## src/rtl/edge_pulse_gen.sv

```systemverilog
// edge_pulse_gen
//   Per-channel edge-triggered pulse generator. A qualifying edge on trig[c]
//   captures in[c] onto out[c] for len+1 cycles. busy[c] is high for that
//   time. With RETRIG=1 an edge during a pulse restarts it. With RETRIG=0
//   that edge is dropped and the sticky miss[c] bit is set.
//
//   Optional build macro: EDGE_PULSE_GEN_SYNC_EN. When it is defined, a
//   two-flop synchroniser is placed on each trig bit before edge detection.
//
// Ports
//   clk       sole clock, all state updates on the rising edge
//   rst_n     asynchronous active-low reset
//   trig      [CH]      per-channel trigger level
//   mode      [2*CH]    per-channel edge select: 00 fall, 01 rise, 10 both, 11 off
//   len       [LEN_W]   shared pulse length, pulse lasts len+1 cycles
//   in        [CH*N]    per-channel data, slice [N*c +: N]
//   out       [CH*N]    per-channel pulse data, zero while idle
//   busy      [CH]      channel pulse active
//   miss      [CH]      sticky: a qualifying edge was discarded
//   miss_clr            synchronous clear of all miss bits
//
// Channel FSM
//   state  | meaning
//   IDLE   | no pulse, out slice is zero
//   ACTIVE | pulse running, counter counts down to terminal count 0

module edge_pulse_gen #(
    parameter int N      = 8,
    parameter int CH     = 2,
    parameter int LEN_W  = 4,
    parameter bit RETRIG = 1'b1
) (
    input  logic              clk,
    input  logic              rst_n,
    input  logic [CH-1:0]     trig,
    input  logic [2*CH-1:0]   mode,
    input  logic [LEN_W-1:0]  len,
    input  logic [CH*N-1:0]   in,
    output logic [CH*N-1:0]   out,
    output logic [CH-1:0]     busy,
    output logic [CH-1:0]     miss,
    input  logic              miss_clr
);

    typedef enum logic {IDLE, ACTIVE} state_t;

    // Edge detection stays blocked until the detector input is valid and prev
    // holds a real sample. Without this, a trig held high through reset would
    // look like a rising edge.
`ifdef EDGE_PULSE_GEN_SYNC_EN
    localparam logic [1:0] ARM_CYC = 2'd3;

    logic [CH-1:0] sync_1;
    logic [CH-1:0] sync_2;

    always_ff @(posedge clk or negedge rst_n) begin
        if (!rst_n) begin
            sync_1 <= '0;
            sync_2 <= '0;
        end else begin
            sync_1 <= trig;
            sync_2 <= sync_1;
        end
    end

    logic [CH-1:0] det_src;
    assign det_src = sync_2;
`else
    localparam logic [1:0] ARM_CYC = 2'd1;

    logic [CH-1:0] det_src;
    assign det_src = trig;
`endif

    logic [1:0] arm_cnt;
    logic       armed;

    assign armed = (arm_cnt == ARM_CYC);

    always_ff @(posedge clk or negedge rst_n) begin
        if (!rst_n) begin
            arm_cnt <= 2'd0;
        end else if (!armed) begin
            arm_cnt <= arm_cnt + 2'd1;
        end
    end

    logic [CH-1:0] prev;

    always_ff @(posedge clk or negedge rst_n) begin
        if (!rst_n) begin
            prev <= '0;
        end else begin
            prev <= det_src;
        end
    end

    for (genvar c = 0; c < CH; c++) begin : g_ch
        state_t           state, state_n;
        logic [LEN_W-1:0] cnt, cnt_n;
        logic [N-1:0]     out_q, out_n;
        logic             miss_q;
        logic             miss_set;
        logic             rise, fall, edge_det;
        logic [1:0]       m;

        assign m    = mode[2*c +: 2];
        assign rise =  det_src[c] & ~prev[c];
        assign fall = ~det_src[c] &  prev[c];

        always_comb begin
            edge_det = 1'b0;
            case (m)
                2'b00:   edge_det = fall;
                2'b01:   edge_det = rise;
                2'b10:   edge_det = rise | fall;
                default: edge_det = 1'b0;
            endcase
            edge_det = edge_det & armed;
        end

        always_ff @(posedge clk or negedge rst_n) begin
            if (!rst_n) begin
                state <= IDLE;
                cnt   <= '0;
                out_q <= '0;
            end else begin
                state <= state_n;
                cnt   <= cnt_n;
                out_q <= out_n;
            end
        end

        // An edge that arrives on the terminal-count cycle takes the ACTIVE
        // path, so with RETRIG=1 the pulse extends without a gap cycle.
        always_comb begin
            state_n  = state;
            cnt_n    = cnt;
            out_n    = out_q;
            miss_set = 1'b0;
            case (state)
                IDLE: begin
                    if (edge_det) begin
                        state_n = ACTIVE;
                        cnt_n   = len;
                        out_n   = in[N*c +: N];
                    end
                end
                ACTIVE: begin
                    if (edge_det) begin
                        if (RETRIG) begin
                            cnt_n = len;
                            out_n = in[N*c +: N];
                        end else begin
                            miss_set = 1'b1;
                            if (cnt == '0) begin
                                state_n = IDLE;
                                out_n   = '0;
                            end else begin
                                cnt_n = cnt - 1'b1;
                            end
                        end
                    end else if (cnt == '0) begin
                        state_n = IDLE;
                        out_n   = '0;
                    end else begin
                        cnt_n = cnt - 1'b1;
                    end
                end
                default: begin
                    state_n = IDLE;
                    cnt_n   = '0;
                    out_n   = '0;
                end
            endcase
        end

        // A miss raised in the same cycle as miss_clr takes priority.
        always_ff @(posedge clk or negedge rst_n) begin
            if (!rst_n) begin
                miss_q <= 1'b0;
            end else if (miss_set) begin
                miss_q <= 1'b1;
            end else if (miss_clr) begin
                miss_q <= 1'b0;
            end
        end

        assign out[N*c +: N] = out_q;
        assign busy[c]       = (state == ACTIVE);
        assign miss[c]       = miss_q;
    end

endmodule

```

## config.mk

```make
export PLATFORM = ihp-sg13g2
export DESIGN_NAME = edge_pulse_gen
export DESIGN_NICKNAME = d
export VERILOG_FILES = /design/src/rtl/edge_pulse_gen.sv
export SDC_FILE = /design/constraint.sdc
export NUM_CORES = 1
export LEC_CHECK = 0
export BUFFER_PORTS_ARGS = -buffer_cell sg13g2_buf_2
export CAP_MARGIN = 30
export CORE_MARGIN = 20
export CORE_UTILIZATION = 40
export CTS_CLUSTER_SIZE = 4
export DETAILED_ROUTE_END_ITERATION = 16
export PLACE_DENSITY = 0.76
export SYNTH_ARGS = -nofsm -noshare
export SYNTH_HDL_FRONTEND = slang
export SYNTH_SLANG_ARGS = --single-unit
```

## constraint.sdc

```tcl
create_clock -name clk -period 1.15 [get_ports clk]
set_input_delay 0.115 -clock clk [delete_from_list [all_inputs] [get_ports clk]]
set_output_delay 0.115 -clock clk [all_outputs]
set_load 0.05 [all_outputs]
```

==> key figures, run 1 <==
Outcome
  – Outcome: finished clean

Setup path
  – Setup crit start kind: input pin
  – Reg2reg path depth: 4
  – CP max FO: 8
  – Critical path type: in2reg
  – R2R Setup Slk: 0.14 ns
  – Worst path most repeated cell: buf_2
  – Worst setup path end: g_ch[0].cnt[0]
  – Critical path, cell by cell: dlygate4sd3_1, buf_2, nand2b_1, a21oi_2, o21ai_1, buf_2, buf_4, mux2_1
  – Worst reg2reg startpoint: g_ch[0].cnt[0]
  – Critical R2R Capture: g_ch[0].out_q[1]
  – Slowest cell on crit path: dlygate4sd3_1
  – CP peak stage delay: 0.36 ns
  – CP arrival: 1.18 ns
  – Worst EP required: 1.24 ns
  – Crit path launch: trig[0]
  – CP endpoint kind: flip-flop

STA
  – Setup total negative slack: 0 ns
  – Hold Fails Final Rpt: 0
  – Final period util: 94.3%
  – Fin Clk Skew: 0.00334 ns
  – Max-fanout violation count: 0
  – Slew @ Worst Pin: 0.364 ns
  – Max Freq: 922 MHz
  – Slew HR: 85.5%
  – Shortest period the worst path allows: 1.08 ns
  – RSZ-0062 raised after global routing: false
  – Max Slew Vio Count: 0
  – Endpoints failing setup: 0

Die
  – IO Pins: 49
  – Core Area: 6020 um^2
  – Initial core utilization: 42.8%
  – FP Rows: 20
  – TAP cells: 0
  – Die Width: 120 um
  – Die footprint: 14500 um^2
  – Die span in y: 120 um

Drt
  – Post-DRT Antenna Nets: 0
  – First drt pass iteration count: 3
  – DRT iter0 DRCs: 66
  – Via density: 5.43
  – Final wirelength: 4770 um
  – Vias: 989
  – DRC Markers: 0
  – Drt wl/cell: 26.2 um

Clock tree
  – CTS clk-pin slew, worst paths: 0.04 ns
  – Post CTS Setup Buffer Count: 0
  – Root Buffer: buf_4
  – TritonCTS buffer count: 9
  – Maximum root-to-sink buffer count: 2
  – # clock sinks: 30
  – CTS tree: built
  – CTS HTree Levels: 3
  – Skew-Pair Late Insertion Delay: 0.21 ns

Place
  – Post-DP Area: 3000 um^2
  – Routability cong.: 0.535
  – IO buf count: 45
  – Post-DP HPWL: 3860 um

Global routing
  – Gr usage total: 4.91%
  – Remaining global-route overflow: 0
  – Largest net degree at the start of global routing: 9
  – Vias in the first global route: 1091
  – First-pass GRT wire length: 7410 um
  – Initial antenna violation count: 0

Layout
  – Most common cell after layout, fill and taps aside: buf_2
  – Final instance area: 3180 um^2
  – Layout fillers: 330
  – Most frequent cells in the layout: buf_2 (46), dfrbpq_1 (30), nor2b_1 (23), mux2_1 (23), buf_4 (10)
  – Post-layout util: 52.9%
  – Syn-to-layout area delta: 23.5%
  – N_diodes: 0
  – Share of layout cells above drive strength 1: 35.2%
  – Nets@finish: 211

Synthesis
  – Synth Instances: 121
  – Yosys top cell by area: dfrbpq_1
  – Top cell type's share of synthesized area: 57.0%
  – Yosys warns: 1
  – Top cells by area, synth: dfrbpq_1 (57%), mux2_1 (16%), nor2b_1 (8.1%)
  – Syn Area/Cell: 21.3 um^2
  – Distinct cells, synth: 22
  – Synthesized area: 2580 um^2
  – Seq/Total Area, Yosys: 57.0%
  – Seq cells post-synth: 30

Pwr
  – Power per standard cell area: 1350 nW/um^2
  – Total power: 0.00431 W
  – Maximum vdd drop: 0.00477 V
  – LEAKAGE: 198 nW

Job
  – Max-Cap Viols: 0

Min path
  – Hold WC Path Type: in2reg
## worst max-delay path: cells and delay by family
kind                   cells  cell delay [ns]
buffers and inverters      4             0.73
muxes                      1             0.16
AOI/OAI and AO/OA          2             0.12
and+or+nand+nor            1             0.05
## registers in the layout, summed over array words and instances, names as in the netlist
name / cells
g_ch.out_q: 16
prev: 2
g_ch.cnt: 8
arm_cnt: 2
g_ch.state: 2
## where the power goes
group | internal, W | switching, W
Clock | 0.000291 | 0.000242
Combinational | 0.000683 | 0.000888
Sequential | 0.00201 | 0.000197
Total | 0.00298 | 0.00133
## area by class of cell
cell class                 count  area (um^2)  area share, %
sequential                    30         1470           46.2
inverter                       2         10.9          0.342
clock buffer                   9          131           4.10
clock inverter                 2         10.9          0.342
timing repair buffer          55          524           16.5
multi-input combinational     82         1020           32.1
tie                            2         14.5          0.456
## cells by family after synthesis
logic type	share of synthesized area, %
muxes	18.5
and+or+nand+nor	17.4
DFF	57.0
xor gates and xnor gates	0.563
other	0.281
AOI/OAI and AO/OA	3.24
buffers and inverters	3.03
## timing repair
action,in CTS,in global routing
hold buffers,2,0
hold endpoints to repair,2,0
gates resized for setup,0,1
setup endpoints to repair,0,4
## how the worst min path moves through the flow
stage | start | endpoint | cells past startpoint
2_1_floorplan | trig[0] | prev[0] | 0
3_3_place_gp | trig[1] | prev[1] | 1
3_5_place_dp | trig[1] | prev[1] | 1
4_1_cts | in[6] | g_ch[0].out_q[6] | 2
5_1_grt | in[14] | g_ch[1].out_q[6] | 2
6_report | in[6] | g_ch[0].out_q[6] | 2
## per-layer routing
layer,global-route usage [%],part of all wire [%],vias up,routed length [um]
Metal1,-,-,551,-
Metal3,7.46,44,2,2100
Metal4,0,0.042,0,2
Metal2,12.9,56,436,2670
Metal5,0,0,-,0
## Yosys cell counts
cell	count
a22oi_1	1
nor4_2	2
inv_1	2
tielo	1
mux2_2	3
nor3_1	4
a21o_1	1
buf_4	1
nor4_1	2
a21oi_2	1
nand2_1	4
dfrbpq_1	30
nor2_1	3
buf_8	1
nor2b_1	23
or2_1	1
nand2b_2	1
nand2b_1	7
buf_1	4
mux2_1	23
xor2_1	1
o21ai_1	5
## per-stage QoR
step	hold WS, ns	worst slack (ns)	cells
finish	0.0932	0.0657	182
global route	0.0759	0.0250	182
CTS	0.0853	0.0420	182
detailed placement	0.222	0.120	169
global placement	0.219	0.146	169
floorplan	0.147	0.223	122
(Power assumes the default switching activity.)
==> run 2: changes to the inputs <==
==> constraint.sdc (replaced) <==
create_clock -name clk -period 1.38 [get_ports clk]
set_input_delay 0.138 -clock clk [delete_from_list [all_inputs] [get_ports clk]]
set_output_delay 0.138 -clock clk [all_outputs]
set_load 0.05 [all_outputs]
==> run 2 against run 1 <==
  * Die area is the same
  * Clock power fell by 16%
  * Design area down 1.4%
  * Global-route usage decreased by 0.072 points
  * Highest routed layer unchanged
==> key figures, run 2 (same netlist as run 1, synthesis figures left out) <==
Outcome
  – Outcome: finished clean

Clock tree
  – Skew-Pair Late Insertion Delay: 0.21 ns (about the same)
  – Root Buffer: buf_4
  – CTS resizes: 0 (unchanged)
  – CTS clk-pin slew, worst paths: 0.04 ns (about the same)
  – CTS tree: built
  – Maximum root-to-sink buffer count: 2 (unchanged)
  – TritonCTS buffer count: 9 (unchanged)
  – CTS HTree Levels: 3 (unchanged)
  – Post CTS Setup Buffer Count: 0 (unchanged)
  – Post-CTS Hold Buffers: 0 (-2)
  – # clock sinks: 30 (unchanged)

Place
  – IO buf count: 45 (unchanged)
  – Routability cong.: 0.530 (-1.0%)
  – Post-DP HPWL: 3910 um (+1.2%)
  – Placed cells: 168 (-0.59%)

STA
  – Max-fanout violation count: 0 (unchanged)
  – Hold Fails Final Rpt: 0 (unchanged)
  – Endpoints failing setup: 0 (unchanged)
  – Shortest period the worst path allows: 1.07 ns
  – Max Slew Vio Count: 0 (unchanged)
  – Fin Clk Skew: 0.00219 ns (-0.00115 ns)
  – Slew @ Worst Pin: 0.371 ns (+0.00737 ns)
  – Final period util: 77.8%
  – Setup total negative slack: 0 ns (unchanged)
  – RSZ-0062 raised after global routing: false
  – Slew HR: 85.2% (-0.29 points)
  – Max Freq: 931 MHz

Drt
  – Vias: 974 (-1.5%)
  – DRT iter0 DRCs: 34 (-48%)
  – Post-DRT Antenna Nets: 0 (unchanged)
  – First drt pass iteration count: 2 (-1)
  – Via density: 5.44 (+0.13%)
  – Final wirelength: 4830 um (+1.1%)
  – Drt wl/cell: 27.0 um (+2.8%)
  – DRC Markers: 0 (unchanged)

Layout
  – Max FFs per register: 16 (unchanged)
  – Most common cell after layout, fill and taps aside: buf_2
  – Largest regs: g_ch.out_q x16, g_ch.cnt x8
  – Nets@finish: 208 (-1.4%)
  – Most frequent cells in the layout: buf_2 (47), dfrbpq_1 (30), nor2b_1 (23), mux2_1 (23), buf_4 (9)
  – Post-route insts no fill: 179 (-1.6%)
  – Largest register by flop count: g_ch.out_q
  – Syn-to-layout area delta: 21.7%
  – Share of layout cells above drive strength 1: 35.8% (+0.59 points)
  – N_diodes: 0 (unchanged)

Die
  – TAP cells: 0 (unchanged)
  – Core Area: 6020 um^2 (unchanged)
  – Initial core utilization: 42.8% (unchanged)
  – Die span in y: 120 um (unchanged)
  – IO Pins: 49 (unchanged)
  – FP Rows: 20 (unchanged)
  – Die footprint: 14500 um^2 (unchanged)
  – Die Width: 120 um (unchanged)

Setup path
  – CP endpoint kind: flip-flop
  – Critical path type: reg2reg
  – Worst EP required: 1.47 ns (+0.23 ns)
  – CP max FO: 5 (-3)
  – CP arrival: 1.17 ns (about the same)
  – Setup crit start kind: flip-flop

Pwr
  – LEAKAGE: 198 nW (+0.27%)
  – Maximum vdd drop: 0.00618 V (+30%)
  – Power per standard cell area: 1150 nW/um^2 (-15%)

Global routing
  – Initial antenna violation count: 0 (unchanged)
  – Gr usage total: 4.84% (-0.072 points)
  – First-pass GRT wire length: 7330 um (-1.1%)
  – Remaining global-route overflow: 0 (unchanged)
  – Vias in the first global route: 1092 (+0.092%)
  – Largest net degree at the start of global routing: 9 (unchanged)

Job
  – Max-Cap Viols: 0 (unchanged)

Min path
  – Hold WC Path Type: in2reg
==> run 2: changes by cell type in the layout (fill, tap and decap cells not counted) <==
cell	delta
buf_1	-1
buf_2	+1
buf_4	-1
dlygate4sd3_1	-2
==> run 2: through the flow <==
step	utilization (%)	power, W	hold WS (ns)	area [um^2]	worst slack [ns]
after floorplan	-	0.00281	0.170	2590	0.453
after global placement	49.8	0.00312	0.240	3000	0.275
after detailed placement	49.8	0.00318	0.243	3000	0.240
after CTS	52.1	0.00363	0.0186	3140	0.273
after global routing	52.1	0.00376	0.00669	3140	0.200
final	52.1	0.00360	0.0240	3140	0.306
==> run 2: critical path, stage by stage, from the launching register on <==
cell and delay [ns]:
dfrbpq_1 0.19, nand2b_1 0.08, a21oi_2 0.03, o21ai_1 0.31, buf_1 0.17, mux2_2 0.18
==> run 2: path summary, 6_finish.rpt <==
check,startpoint,depth (start not counted),endpoint,slack (ns)
max,prev[0],5,g_ch[0].out_q[0],0.31
min,trig[1],1,prev[1],0.02
max reg2reg,prev[0],5,g_ch[0].out_q[0],0.31
min reg2reg,arm_cnt[0],1,arm_cnt[1],0.26
min in group asynchronous,rst_n,1,g_ch[1].out_q[0],0.15
max in group asynchronous,rst_n,3,g_ch[0].out_q[5],0.82
==> run 2: layout make-up <==
type	count	area [um^2]
clock buffers	9	131
clock inverters	2	10.9
fillers	343	2880
inverters	2	10.9
multi-input cells	82	1020
flip-flops and latches	30	1470
tie cells	2	14.5
repair buffers	52	479
==> run 2: routing by layer <==
layer / track usage, % / vias up / routed length (um)
Metal4: 0 / 0 / 1
Metal5: 0 / - / 0
Metal2: 12.4 / 422 / 2770
Metal3: 7.56 / 2 / 2050
Metal1: - / 550 / -
==> run 2: power breakdown <==
group | switching [W] | internal [W]
Sequential | 0.000167 | 0.00167
Combinational | 0.000743 | 0.000565
Clock | 0.000208 | 0.000242
Total | 0.00112 | 0.00248
==> run 3: changes to the inputs <==
--- a/config.mk
+++ b/config.mk
@@ -5,13 +5,14 @@
 export SDC_FILE = /design/constraint.sdc
 export NUM_CORES = 1
 export LEC_CHECK = 0
+export ABC_AREA = 1
 export BUFFER_PORTS_ARGS = -buffer_cell sg13g2_buf_2
 export CAP_MARGIN = 30
 export CORE_MARGIN = 20
 export CORE_UTILIZATION = 40
 export CTS_CLUSTER_SIZE = 4
 export DETAILED_ROUTE_END_ITERATION = 16
-export PLACE_DENSITY = 0.76
+export PLACE_DENSITY = 0.75
 export SYNTH_ARGS = -nofsm -noshare
 export SYNTH_HDL_FRONTEND = slang
 export SYNTH_SLANG_ARGS = --single-unit
==> constraint.sdc (replaced) <==
create_clock -name clk -period 1.1 [get_ports clk]
set_input_delay 0.11 -clock clk [delete_from_list [all_inputs] [get_ports clk]]
set_output_delay 0.11 -clock clk [all_outputs]
set_load 0.05 [all_outputs]
==> run 3 against run 2 <==
  * Setup slack lost 0.24 ns
  * Combinational power grew 5%
  * Die area grew 5.7%
  * Non-clock buffer count grew 7
  * Area after synthesis grew 8.7%
  * Critical path type is now in2reg
==> key figures, run 3 <==
Outcome
  – Outcome: finished clean

STA
  – Fin Clk Skew: 0.00471 ns (+0.00253 ns)
  – RSZ-0062 raised after global routing: false
  – Slew HR: 91.0% (+5.8 points)
  – Slew @ Worst Pin: 0.225 ns (-0.147 ns)
  – Hold Fails Final Rpt: 0 (unchanged)
  – Endpoints failing setup: 0 (unchanged)
  – Final period util: 93.8%
  – Setup ws final: 0.0682 ns (-0.238 ns)
  – Max-fanout violation count: 0 (unchanged)
  – Max Freq: 969 MHz
  – Max Slew Vio Count: 0 (unchanged)
  – Shortest period the worst path allows: 1.03 ns
  – Hold_ws: 0.0562 ns (+0.0321 ns)
  – Setup total negative slack: 0 ns (unchanged)

Layout
  – Largest register by flop count: g_ch.out_q
  – Post-layout util: 51.8% (-0.27 points)
  – N_diodes: 0 (unchanged)
  – FF/Latch Area: 1470 um^2 (unchanged)
  – Area of the multi-input gates: 1040 um^2 (+1.8%)
  – Share of layout cells above drive strength 1: 26.9% (-8.8 points)
  – Nets@finish: 289 (+39%)
  – Most frequent cells in the layout: nand2_1 (54), buf_2 (46), inv_1 (37), dfrbpq_1 (30), o21ai_1 (22)
  – Largest regs: g_ch.out_q x16, g_ch.cnt x8
  – Most common cell after layout, fill and taps aside: nand2_1
  – Syn-to-layout area delta: 22.7%
  – Max FFs per register: 16 (unchanged)
  – Layout fillers: 393 (+15%)
  – Final instance area: 3440 um^2 (+9.5%)

Global routing
  – Initial antenna violation count: 0 (unchanged)
  – Remaining global-route overflow: 0 (unchanged)
  – First-pass GRT wire length: 8330 um (+14%)
  – Gr usage total: 5.04% (+0.20 points)
  – Vias in the first global route: 1361 (+25%)
  – Largest net degree at the start of global routing: 9 (unchanged)

Place
  – Post-DP Area: 3210 um^2 (+7.2%)
  – IO buf count: 45 (unchanged)
  – Post-DP HPWL: 4190 um (+7.3%)
  – Routability cong.: 0.507 (-4.4%)
  – Placement Setup Slack: -0.00646 ns (-0.247 ns)

Die
  – Die span in y: 124 um (+2.8%)
  – Die Width: 124 um (+2.8%)
  – FP Rows: 21 (+5.0%)
  – Die footprint: 15300 um^2 (+5.7%)
  – IO Pins: 49 (unchanged)
  – Core Area: 6630 um^2 (+10%)
  – TAP cells: 0 (unchanged)
  – Initial core utilization: 42.3% (-0.55 points)

Setup path
  – Reg2reg path depth: 8 (+3)
  – CP peak stage delay: 0.36 ns (+0.05 ns)
  – CP endpoint kind: flip-flop
  – Setup crit start kind: input pin
  – Slowest cell on crit path: dlygate4sd3_1
  – Critical path type: in2reg
  – CP max FO: 7 (+2)
  – Worst path most repeated cell: o21ai_1
  – Critical path, cell by cell: dlygate4sd3_1, buf_2, xnor2_1, nor2_2, nand2_2, o21ai_1, buf_4, o21ai_1
  – Worst EP required: 1.20 ns (-0.27 ns)
  – CP arrival: 1.13 ns (-0.04 ns)

Pwr
  – Clock group share of total power: 13.6% (+1.1 points)
  – NetSw: 0.00134 W (+20%)
  – Power share of the combinational group: 33.5% (-2.8 points)
  – LEAKAGE: 217 nW (+9.3%)
  – Power per standard cell area: 1200 nW/um^2 (+4.4%)
  – Reg power frac: 52.9% (+1.7 points)
  – Internal Pwr Total: 0.00278 W (+12%)
  – Maximum vdd drop: 0.00536 V (-13%)
  – Switching Fraction: 32.5% (+1.5 points)

Synthesis
  – Synthesized area: 2800 um^2 (+8.7%)
  – Syn Area/Cell: 14.2 um^2 (-33%)
  – Seq/Total Area, Yosys: 52.5% (-4.5 points)
  – Yosys warns: 1 (unchanged)
  – Top cell type's share of synthesized area: 52.5% (-4.5 points)
  – Yosys top cell by area: dfrbpq_1
  – Commonest register cell after synthesis: dfrbpq_1
  – Top cells by area, synth: dfrbpq_1 (52%), nand2_1 (14%), o21ai_1 (7.1%)
  – Distinct cells, synth: 20 (-9.1%)
  – Synth Instances: 197 (+63%)
  – Synth cell count leaders: nand2_1 (54), inv_1 (35), dfrbpq_1 (30)
  – Top-count cell post-synth: nand2_1
  – Seq cells post-synth: 30 (unchanged)

Job
  – Max-Cap Viols: 0 (unchanged)

Drt
  – Final wirelength: 5240 um (+8.5%)
  – Post-DRT Antenna Nets: 0 (unchanged)
  – Via density: 4.96 (-8.9%)
  – DRC Markers: 0 (unchanged)
  – Vias: 1289 (+32%)
  – Drt wl/cell: 20.2 um (-25%)
  – First drt pass iteration count: 4 (+2)
  – DRT iter0 DRCs: 41 (+21%)

Clock tree
  – CTS HTree Levels: 3 (unchanged)
  – CTS clk-pin slew, worst paths: 0.04 ns (about the same)
  – # clock sinks: 30 (unchanged)
  – TritonCTS buffer count: 9 (unchanged)
  – CTS tree: built
  – Root Buffer: buf_4
  – Maximum root-to-sink buffer count: 2 (unchanged)
  – Skew-Pair Late Insertion Delay: 0.22 ns (about the same)

Min path
  – Hold Path Depth: 3 (+2)
  – Hold WC Path Type: in2reg
[run 3: path summary, 6_finish.rpt]
kind	to	from	slack [ns]
max	g_ch[1].out_q[2]	trig[1]	0.07
min	g_ch[1].out_q[5]	in[13]	0.06
max reg2reg	g_ch[1].out_q[2]	arm_cnt[0]	0.12
min reg2reg	arm_cnt[1]	arm_cnt[0]	0.30
max in group asynchronous	g_ch[0].out_q[2]	rst_n	0.68
min in group asynchronous	g_ch[1].out_q[0]	rst_n	0.13
[run 3: repair_timing]
item,CTS,global route
resized for setup,1,3
pin swaps,1,1
hold buffers,2,0
setup endpoints to repair,3,10
setup buffers,2,1
endpoints found under the hold margin,2,0
[run 3: per-stage QoR]
stage,total power (W),cells
after floorplan,0.00317,198
after global placement,0.00350,244
after detailed placement,0.00353,244
after CTS,0.00413,259
after global routing,0.00433,260
final,0.00411,260
[run 3: final cells by class]
type	count	share of cell area, %
flip-flops and latches	30	42.8
multi-input cells	121	30.3
tie cells	2	0.422
inverters	37	6.07
repair buffers	59	16.3
clock inverters	2	0.317
clock buffers	9	3.80
[run 3: logic make-up after synthesis]
logic type | count (synthesis) | share of synthesized area [%]
compound gates | 24 | 7.77
xor+xnor | 6 | 3.11
buf+inv | 45 | 10.5
flops | 30 | 52.5
other cells | 1 | 0.259
simple gates | 91 | 25.9
[run 3: routing by layer]
layer	wire length, um	vias to the layer above	GRT usage, %
Metal1	-	746	-
Metal2	3040	530	13.7
Metal3	2120	10	7.29
Metal4	47	3	0
Metal5	34	-	0
[run 3: power by group through the flow]
stage          Sequential (W)  Combinational (W)  Clock (W)
6_report              0.00218            0.00138   0.000560
5_1_grt               0.00221            0.00150   0.000616
2_1_floorplan         0.00249           0.000674          0
3_5_place_dp          0.00219            0.00134          0
3_3_place_gp          0.00218            0.00131          0
4_1_cts               0.00218            0.00137   0.000579
[run 3: worst max-delay path: cells and delay by family]
family	cells	cell delay, ns
xor gates and xnor gates	1	0.10
and+or+nand+nor	2	0.17
buffers and inverters	3	0.60
AOI/OAI and AO/OA	2	0.15
